===== src/rtl/orpsoc_sim_ctrl.sv =====
// orpsoc_sim_ctrl: Wishbone classic slave with console byte FIFO, sticky exit latch and cycle counter.
// The 64-bit cycle counter is only built when ORPSOC_SIM_CTRL_CYCLE_COUNTER_EN is defined.
module orpsoc_sim_ctrl #(
    parameter int FIFO_DEPTH = 16,
    parameter int BASE_CHECK = 0
) (
    input  logic        wb_clk_i,
    input  logic        wb_rst_i,
    input  logic [31:0] wb_adr_i,
    input  logic [31:0] wb_dat_i,
    input  logic [3:0]  wb_sel_i,
    input  logic        wb_we_i,
    input  logic        wb_cyc_i,
    input  logic        wb_stb_i,
    output logic [31:0] wb_dat_o,
    output logic        wb_ack_o,
    output logic        wb_err_o,
    output logic [7:0]  char_o,
    output logic        char_valid_o,
    input  logic        char_ready_i,
    output logic        exit_o,
    output logic [31:0] exit_code_o
);
    localparam int AW = $clog2(FIFO_DEPTH);
    localparam int PW = AW + 1;
    localparam logic [PW-1:0] PTR_ONE = 1;

    localparam logic [1:0] ADDR_CONSOLE  = 2'd0;
    localparam logic [1:0] ADDR_EXIT     = 2'd1;
    localparam logic [1:0] ADDR_CYCLE_LO = 2'd2;
    localparam logic [1:0] ADDR_CYCLE_HI = 2'd3;

    logic [PW-1:0] r_wr_ptr;
    logic [PW-1:0] r_rd_ptr;
    logic [7:0]    r_mem [FIFO_DEPTH];
    logic          r_ack;
    logic          r_err;
    logic [31:0]   r_dat;
    logic          r_exit;
    logic [31:0]   r_exit_code;

    logic [1:0]    w_addr;
    logic          w_req;
    logic          w_empty;
    logic          w_full;
    logic [PW-1:0] w_count;
    logic          w_pop;
    logic          w_console_push_req;
    logic          w_accept;
    logic          w_push;
    logic [31:0]   w_status;
    logic [31:0]   w_rdata;
    logic [31:0]   w_cyc_lo;
    logic [31:0]   w_cyc_hi;
    logic          w_unused;

    assign w_addr  = wb_adr_i[3:2];
    assign w_req   = wb_cyc_i & wb_stb_i & ~r_ack & ~r_err;
    assign w_empty = (r_wr_ptr == r_rd_ptr);
    // Pointers carry one extra wrap bit: equal index with differing wrap bit means full.
    assign w_full  = (r_wr_ptr[AW] != r_rd_ptr[AW]) && (r_wr_ptr[AW-1:0] == r_rd_ptr[AW-1:0]);
    assign w_count = r_wr_ptr - r_rd_ptr;
    assign w_pop   = ~w_empty & char_ready_i;

    // A byte push into a full FIFO is held off unless a pop frees the slot in the same cycle.
    assign w_console_push_req = wb_we_i & (w_addr == ADDR_CONSOLE) & wb_sel_i[0];
    assign w_accept = w_req & ~(w_console_push_req & w_full & ~w_pop);
    assign w_push   = w_accept & w_console_push_req;

    always_comb begin
        w_status        = 32'd0;
        w_status[31:16] = 16'(w_count);
        w_status[1]     = w_empty;
        w_status[0]     = w_full;
    end

    always_comb begin
        w_rdata = 32'd0;
        case (w_addr)
            ADDR_CONSOLE:  w_rdata = w_status;
            ADDR_EXIT:     w_rdata = {31'd0, r_exit};
            ADDR_CYCLE_LO: w_rdata = w_cyc_lo;
            ADDR_CYCLE_HI: w_rdata = w_cyc_hi;
            default:       w_rdata = 32'd0;
        endcase
    end

    always_ff @(posedge wb_clk_i) begin
        if (wb_rst_i) begin
            r_ack       <= 1'b0;
            r_err       <= 1'b0;
            r_dat       <= 32'd0;
            r_exit      <= 1'b0;
            r_exit_code <= 32'd0;
            r_wr_ptr    <= '0;
            r_rd_ptr    <= '0;
        end else begin
            r_ack <= 1'b0;
            r_err <= 1'b0;
            r_dat <= 32'd0;
            if (w_accept) begin
                if (wb_we_i && w_addr[1]) begin
                    r_err <= 1'b1;
                end else begin
                    r_ack <= 1'b1;
                    if (!wb_we_i) begin
                        r_dat <= w_rdata;
                    end
                end
                if (wb_we_i && (w_addr == ADDR_EXIT) && !r_exit) begin
                    r_exit      <= 1'b1;
                    r_exit_code <= wb_dat_i;
                end
            end
            if (w_push) begin
                r_wr_ptr <= r_wr_ptr + PTR_ONE;
            end
            if (w_pop) begin
                r_rd_ptr <= r_rd_ptr + PTR_ONE;
            end
        end
    end

    always_ff @(posedge wb_clk_i) begin
        if (w_push) begin
            r_mem[r_wr_ptr[AW-1:0]] <= wb_dat_i[7:0];
        end
    end

`ifdef ORPSOC_SIM_CTRL_CYCLE_COUNTER_EN
    logic [63:0] r_cnt;
    logic [31:0] r_hi_shadow;
    logic        w_cyc_lo_rd;

    assign w_cyc_lo_rd = w_accept & ~wb_we_i & (w_addr == ADDR_CYCLE_LO);

    // A low-word read snapshots the high word so the pair reads coherently.
    always_ff @(posedge wb_clk_i) begin
        if (wb_rst_i) begin
            r_cnt       <= 64'd0;
            r_hi_shadow <= 32'd0;
        end else begin
            r_cnt <= r_cnt + 64'd1;
            if (w_cyc_lo_rd) begin
                r_hi_shadow <= r_cnt[63:32];
            end
        end
    end

    assign w_cyc_lo = r_cnt[31:0];
    assign w_cyc_hi = r_hi_shadow;
`else
    assign w_cyc_lo = 32'd0;
    assign w_cyc_hi = 32'd0;
`endif

    assign w_unused = ^{wb_adr_i[31:4], wb_adr_i[1:0], wb_sel_i[3:1], (BASE_CHECK != 0)};

    assign wb_ack_o     = r_ack;
    assign wb_err_o     = r_err;
    assign wb_dat_o     = r_dat;
    assign char_o       = r_mem[r_rd_ptr[AW-1:0]];
    assign char_valid_o = ~w_empty;
    assign exit_o       = r_exit;
    assign exit_code_o  = r_exit_code;

endmodule


===== config.mk =====
export PLATFORM = asap7
export DESIGN_NAME = orpsoc_sim_ctrl
export DESIGN_NICKNAME = d
export VERILOG_FILES = /design/src/rtl/orpsoc_sim_ctrl.sv
export SDC_FILE = /design/constraint.sdc
export NUM_CORES = 1
export LEC_CHECK = 0
export BUFFER_PORTS_ARGS = -buffer_cell BUFx2_ASAP7_75t_R
export CAP_MARGIN = 20
export CORE_MARGIN = 2
export CORE_UTILIZATION = 57
export CORNER = BC
export DETAILED_ROUTE_END_ITERATION = 8
export GPL_ROUTABILITY_DRIVEN = 0
export HOLD_SLACK_MARGIN = 10.0
export PLACE_DENSITY = 0.79
export SETUP_SLACK_MARGIN = 15.0
export SLEW_MARGIN = 15
export SYNTH_ARGS = -nofsm -noshare
export SYNTH_HDL_FRONTEND = slang
export SYNTH_SLANG_ARGS = --single-unit
export TNS_END_PERCENT = 50

===== constraint.sdc =====
# times in ps, capacitances in fF
create_clock -name wb_clk_i -period 570 [get_ports wb_clk_i]
set_clock_uncertainty 20 [all_clocks]
set_input_delay 114 -clock wb_clk_i [delete_from_list [all_inputs] [get_ports wb_clk_i]]
set_output_delay 114 -clock wb_clk_i [all_outputs]
set_load 1 [all_outputs]

After elaboration in Yosys (flattened, before gate mapping) --
Memories as Yosys holds them, arrays and structs flattened. A register that Yosys moved wholly into a read port is not among the register bits. Cells that the tools add are included.
Cells by class: bitwise operators 16, reduce and logical (&&, ||, !) cells 10, add/subtract/negate cells 3, mux-type cells 7, equality and inequality tests 6
Operators with widths (count):
- 32-bit case mux with 3 select lines | 1
- 5-bit by 1-bit adder with 5-bit output, second input constant | 2
- 1-bit bitwise AND | 10
- 4-bit 2-to-1 mux | 2
- 1-bit inverter | 6
- 5-bit == test | 1
- 5-bit subtractor | 1
- 2-bit == test, second input constant | 2
- 4-bit == test | 1
- 1-bit logical AND | 4
- 1-bit 2-to-1 mux | 4
- 2-bit OR reduction | 2
- 4-bit OR reduction | 1
- 2-bit by 1-bit == test with 1-bit output, second input constant | 1
- 2-bit logical NOT | 1
- 2-bit AND reduction | 1
- 1-bit logical NOT | 1
- 1-bit != test | 1
Word-level totals: bits in writable memories 128, bits of input ports 74, memories kept 1, logic and storage cells 50, register bits after elaboration 77, output and inout port bits 76
Memory list:
- r_mem | depth 16, bits a word 8, rd ports 1, clocked after memory_dff 1, write ports 1, RTL line 35 | logic [7:0] r_mem [FIFO_DEPTH];

Depth between registers and ports, before layout --
Gate-level depths: netlist of run 1.
word-level depth 10, mapped depth 8, mapped depth without buffers 8

Least setup slack after synthesis of run 1 --
OpenSTA, ideal clock, no wires.
kind input port to flip-flop, start point input port wb_adr_i[3], end point register r_wr_ptr[3], setup slack 262.7 ps, path buffers 3, setup time 15.2 ps, stages 8, data arrival time 272.1 ps, path through BUFx6f OR2x2 OR4x1 BUFx6f AOI211x1 BUFx6f AO21x1 AND3x2
Between the ends: cells in the longest elaborated chain, start to end 8
RTL lines:
- start, declared | RTL line 9 | input logic [31:0] wb_adr_i,
- 2-bit logical NOT * | RTL line 66 | assign w_console_push_req = wb_we_i & (w_addr == ADDR_CONSOLE) & wb_sel_i[0];
- 1-bit bitwise AND * (2 in series) | RTL line 66
- 1-bit bitwise AND (2 in series) | RTL line 67 | assign w_accept = w_req & ~(w_console_push_req & w_full & ~w_pop);
- 1-bit inverter | RTL line 67
- 1-bit bitwise AND | RTL line 67
- 1-bit bitwise AND * | RTL line 68 | assign w_push = w_accept & w_console_push_req;
- end signal, assigned | RTL line 116 | r_wr_ptr <= r_wr_ptr + PTR_ONE;
- end, declared | RTL line 33 | logic [PW-1:0] r_wr_ptr;
Mark *: on every way between the ends. The rest lies on a longest branch, timed or not. A chain may end at the register's enable or synchronous reset.

==> run metrics, run 1 <==
Worst Hold Class reg -> reg; Crit path largest cell delay 72 ps; Seq cells post-synth 184; M4 wire len 350 um; crit path cell chain BUFx6f, OA211x2, OA33x2, AND3x1, BUFx2; RSZ-0062 raised after global routing false; DPL Wire Length 1830 um; Clock transition at path regs 15 ps; clock sink count 184; drt drc 0; Synth cell types 36; Setup violations, final 0; M3 WL 1250 um; Slew headroom 47.8%; worst skew pair latency 65 ps; min cycle time layout 464 ps; global-route wire length before repair 4170 um; status finished clean; Hold-fix buffers, CTS 0; Worst Reg-to-Reg Cells 6; area grow syn2layout 7.60%; final net count 1149; aggregate global-route resource usage 8.76%; PostCTS Resize Cnt 0; # Max-Cap Violations 0; CTS Buf Count 17; Critical R2R Capture r_mem[7][1]; IO buf count 91; vias per cell 7.58; Seq/Total Area, Yosys 40.9%; setup TNS 0 ps; vias in the first global route 8083; Cell Pwr Density 7080 nW/um^2; GRT overflow 0; 1st-iter DRT viols 165; Starting Density 58.6%; DR pass1 iterations 4; TritonCTS clock tree built; crit path max-delay cell type DFFHQNx2; Clock Tree Buf Depth 2; worst r2r src r_wr_ptr[2]; M2 wire length 1020 um; WP data arrival 330 ps; Max Slew Vio Count 0; Setup crit start kind flop; Post-Syn Area 131 um^2; Crit path buffers/inverters 2; CP Class reg -> out; final WL 2700 um; simple-gate share of the synthesized area 20.7%; Rows 55; Util after Layout 63.1%; crit path to char_o[1]; CP Depth 5; Syn. warnings 1; Syn Inst Count 1037; largest family of logic cells by synthesized area compound AO/OA/AOI/OAI gates; H-tree depth 4; drt wl/cell 2.26 um; Peak VDD IR 0.00253 V; fmax 2160 MHz; xor/xnor cell area share of the yosys netlist 2.08%; r2r setup slk 256 ps; Diodes inserted 0; Setup Buffers After CTS 0; Compound-Gate Fraction of Synth Area 25.2%; share of layout cells above drive strength 1 40.0%; pin count of the biggest net entering global routing 63; Top delay family on crit path compound AO/OA/AOI/OAI gates; pre-CTS WS 187 ps; adder-cell area share of the yosys netlist 0.511%; crit end category primary output; io pins 150; total leakage power 98.4 nW; FFs w/ async S/R, synth 0%; DR top layer M5; Slew @ Worst Pin 167 ps; Post-Syn Area per Cell 0.126 um^2; period utilization 81.3%; Core Region 224 um^2; Hold Vio Cnt, Final 0; WP data required 436 ps; Worst Path Max Fanout 62; die span in y 19.2 um; total number of vias 9061; Root Buffer BUFx4; # fillers 1175; setup ws final 106 ps; DIE WIDTH 19.2 um; Main synth FF type DFFHQNx1; DRT antenna net count 0; die area 367 um^2
-- metrics by stage --
stage	cells	total power [mW]	area, um^2	hold WS, ps
final	1196	1.00	141	19.1
after detailed placement	1164	0.599	134	19.0
after floorplan	1061	0.582	132	17.2
after global placement	1164	0.599	134	18.5
after CTS	1196	1.00	141	19.3
after global routing	1196	1.02	141	21.3
-- Yosys cell counts (8+ instances only) --
cell / count / area share, %
INVx1: 128 / 4.3
OR5x1: 8 / 0.71
AO21x1: 50 / 3.3
BUFx2: 90 / 5.0
NAND2x1: 176 / 12
AND2x2: 14 / 0.93
OA211x2: 98 / 8.7
XNOR2x2: 11 / 1.3
OR2x2: 23 / 1.5
OA21x2: 124 / 9.6
OA33x2: 8 / 0.89
OR4x1: 18 / 1.4
DFFHQNx1: 184 / 41
OR3x1: 16 / 1.1
AO211x2: 10 / 1.8
AND3x1: 16 / 1.1
NOR2x1: 14 / 0.93
-- worst min path at each step --
stage,from,end,cells after the start
after floorplan,exit_o,exit_o,1
after global placement,exit_o,exit_o,1
after detailed placement,exit_o,exit_o,1
after CTS,exit_o,exit_o,1
after global routing,exit_o,exit_o,1
final,exit_o,exit_o,1
-- where the power goes --
group          total [mW]  switching, mW  internal (mW)
combinational      0.0780         0.0373         0.0407
clock               0.418          0.223          0.195
sequential          0.504        0.00633          0.498
total                1.00          0.266          0.734
-- cell type report --
type                    instances  area (um^2)  share of cell area (%)
clock buffers                  18         3.48                    2.47
clock inverters                14         3.18                    2.25
inverters                     129         5.66                    4.01
multi-input cells             619         63.6                    45.1
flip-flops and latches        184         53.7                    38.0
well taps                     110         3.21                    2.27
tie cells                      25         1.09                   0.775
repair buffers                 97         7.22                    5.11
-- worst reg2reg max path, stage delays in order, from the launching register on --
cell and delay, ps:
DFFHQNx1 81, XNOR2x2 37, AND4x2 48, AOI211x1 32
BUFx3 36, NAND2x2 30, OA21x2 20
-- layer usage --
metal  GRT usage, %  up-vias
M4             3.21       98
M7                0        -
M2             20.5     4876
M5             2.25        0
M1                -     3483
M3             16.8      604
M6                0        0
-- logic make-up (layout without fill, tap and decap cells) --
logic type,count (synthesis),after routing
compound gates,299,299
xor+xnor,17,17
fa+ha+maj,4,4
buf+inv,233,258
flops,184,184
other cells,1,25
simple gates,299,299
-- state kept, by name, indices dropped and copies added (netlist names), named ones only --
register	flops
r_mem	128
exit_code_o	32
wb_dat_o	7
r_rd_ptr	5
r_wr_ptr	5
exit_o	1
wb_ack_o	1
wb_err_o	1
-- layout by cell type, fill, tap and decap left out, types with 10 or more instances in the layout --
| master | instances |
|---|---|
| AND2x2 | 14 |
| AND3x1 | 16 |
| AO211x2 | 10 |
| AO21x1 | 50 |
| BUFx10 | 16 |
| BUFx2 | 91 |
| DFFHQNx1 | 182 |
| INVx1 | 128 |
| NAND2x1 | 176 |
| NOR2x1 | 14 |
| OA211x2 | 98 |
| OA21x2 | 124 |
| OR2x2 | 23 |
| OR3x1 | 16 |
| OR4x1 | 18 |
| TIELOx1 | 25 |
| XNOR2x2 | 11 |
Note: power is estimated with default switching activity, not from simulation.
==> inputs of run 2 (changes only) <==
--- a/config.mk
+++ b/config.mk
@@ -8,12 +8,12 @@
 export BUFFER_PORTS_ARGS = -buffer_cell BUFx2_ASAP7_75t_R
 export CAP_MARGIN = 20
 export CORE_MARGIN = 2
-export CORE_UTILIZATION = 57
+export CORE_UTILIZATION = 52
 export CORNER = BC
 export DETAILED_ROUTE_END_ITERATION = 8
 export GPL_ROUTABILITY_DRIVEN = 0
 export HOLD_SLACK_MARGIN = 10.0
-export PLACE_DENSITY = 0.79
+export PLACE_DENSITY = 0.76
 export SETUP_SLACK_MARGIN = 15.0
 export SLEW_MARGIN = 15
 export SYNTH_ARGS = -nofsm -noshare
==> constraint.sdc (replaced) <==
# times in ps, capacitances in fF
create_clock -name wb_clk_i -period 370 [get_ports wb_clk_i]
set_clock_uncertainty 20 [all_clocks]
set_input_delay 74 -clock wb_clk_i [delete_from_list [all_inputs] [get_ports wb_clk_i]]
set_output_delay 74 -clock wb_clk_i [all_outputs]
set_load 1 [all_outputs]
==> run 2 against run 1 <==
Compared with the run above:
- design area up 3.2%
- setup slack worse by 94 ps
- via count up 0.88%
- clock-buffer cell count shrank 1
- clock power up 58%
- register-to-register slack lost 180 ps
- critical path type unchanged
- utilization down 4.3 points
- sequential share of layout area is 1.2 points lower
==> run metrics, run 2 (same netlist as run 1, synthesis figures left out) <==
Setup violations, final 0 (unchanged); drt wl/cell 2.27 um (+0.50%); Crit path buffers/inverters 2 (unchanged); drt drc 0 (unchanged); setup TNS 0 ps (unchanged); die span in y 19.9 um (+3.7%); TritonCTS clock tree built; Slew headroom 48.4% (+0.61 points); Top delay family on crit path compound AO/OA/AOI/OAI gates; vias in the first global route 8055 (-0.35%); final net count 1190 (+3.6%); RSZ-0062 raised after global routing false; H-tree depth 4 (unchanged); die area 395 um^2 (+7.6%); IO buf count 91 (unchanged); PnR Total Power 1.57 mW (+57%); WP data required 276 ps (-160 ps); Clock Tree Buf Depth 2 (unchanged); min cycle time layout 357 ps; pin count of the biggest net entering global routing 57 (-9.5%); Largest register FFs 128 (unchanged); area grow syn2layout 11.1%; Max Slew Vio Count 0 (unchanged); Core Region 248 um^2 (+11%); crit end category primary output; Util after Layout 58.8% (-4.3 points); # Max-Cap Violations 0 (unchanged); global-route wire length before repair 4260 um (+2.3%); DRT antenna net count 0 (unchanged); CP Depth 5 (unchanged); most frequent cells in the layout 182 x DFFHQNx1, 176 x NAND2x1, 127 x INVx1; 1st-iter DRT viols 245 (+48%); pre-CTS WS 65.8 ps (-121 ps); Crit path largest cell delay 50 ps (-23 ps); worst skew pair latency 65 ps (about the same); Slew @ Worst Pin 165 ps (-1.95 ps); GRT overflow 0 (unchanged); Setup crit start kind flop; final WL 2820 um (+4.4%); total leakage power 104 nW (+5.3%); Worst Hold Class in -> reg; aggregate global-route resource usage 8.40% (-0.36 points); Worst Path Max Fanout 56 (-9.7%); CTS Buf Count 17 (unchanged); Root Buffer BUFx4; crit path cell chain BUFx12f, OA211x2, OA33x2, AND3x1, BUFx2; Rows 58 (+5.5%); WP data arrival 263 ps (-66 ps); Clock transition at path regs 15 ps (about the same); Worst Reg-to-Reg Cells 6 (unchanged); status finished clean; Final Instance Area 146 um^2 (+3.2%); Starting Density 52.9% (-5.7 points); crit path max-delay cell type DFFHQNx2; commonest non-fill, non-tap cell in the layout DFFHQNx1; hold depth 3 (+2); share of layout cells above drive strength 1 42.2% (+2.3 points); Cell Pwr Density 10800 nW/um^2 (+52%); fmax 2800 MHz; area post-placement 135 um^2 (+0.56%); Diodes inserted 0 (unchanged); DPL Wire Length 1870 um (+2.1%); clock sink count 184 (unchanged); DIE WIDTH 19.9 um (+3.7%); setup ws final 12.8 ps (-93.5 ps); Peak VDD IR 0.00516 V (+100%); Hold Vio Cnt, Final 0 (unchanged); CP Class reg -> out; vias per cell 7.35 (-2.9%); io pins 150 (unchanged); total number of vias 9141 (+0.88%); DR pass1 iterations 4 (unchanged); period utilization 96.5%
run 2: cell count changes in the layout (fill, tap and decap cells not counted), moves of 2 or more:
| cell | previous run | this run |
|---|---|---|
| BUFx2 | 91 | 119 |
| BUFx6f | 1 | 3 |
| BUFx12f | 0 | 3 |
| BUFx3 | 5 | 10 |
run 2: layout make-up:
type                    count  area, um^2
clock buffers              17        3.37
repair buffers            138        11.1
well taps                 116        3.38
tie cells                  25        1.09
inverters                 129        5.67
flip-flops and latches    184        53.7
multi-input cells         619        63.6
fillers                  1289         102
clock inverters            15        3.76
run 2: path summary, 6_finish.rpt:
kind / to / startpoint / slack (ps)
worst max-delay path: char_o[3] / flop / 13
worst min-delay path: exit_o / wb_rst_i / 15
worst max register to register: r_mem[15][6] / r_wr_ptr[1] / 74
worst min register to register: exit_o / exit_o / 19
run 2: what timing repair did:
item	4_1_cts	5_1_grt
hold buffers	28	0
setup buffers	2	2
setup endpoints to repair	8	8
pin swaps	0	8
hold endpoints to repair	29	0
cloned	0	3
gates resized for setup	2	13
run 2: per-layer routing:
| layer | up-vias | wire length (um) | GRT usage [%] |
|---|---|---|---|
| M1 | 3565 | - | - |
| M2 | 4941 | 1120 | 20.0 |
| M3 | 546 | 1300 | 16.0 |
| M4 | 89 | 314 | 3.47 |
| M5 | 0 | 81 | 1.57 |
| M6 | 0 | 0 | 0 |
| M7 | - | 0 | 0 |
run 2: worst reg2reg max path, stage by stage, from the launching register on:
cell,delay (ps)
DFFHQNx1,71
XNOR2x2,33
AND4x2,47
AOI211x1,23
BUFx3,29
NAND2x1,40
OA21x2,24
run 2: where the power goes:
part | internal (mW) | leakage [nW] | switching [mW]
sequential | 0.766 | 26.6 | 0.00894
combinational | 0.0692 | 72.0 | 0.0601
clock | 0.301 | 4.97 | 0.361
run 2: per-stage QoR:
stage	hold WS, ps	cells
2_1_floorplan	17.2	1061
3_3_place_gp	18.5	1176
3_5_place_dp	18.9	1176
4_1_cts	12.8	1238
5_1_grt	13.0	1243
6_report	15.0	1243
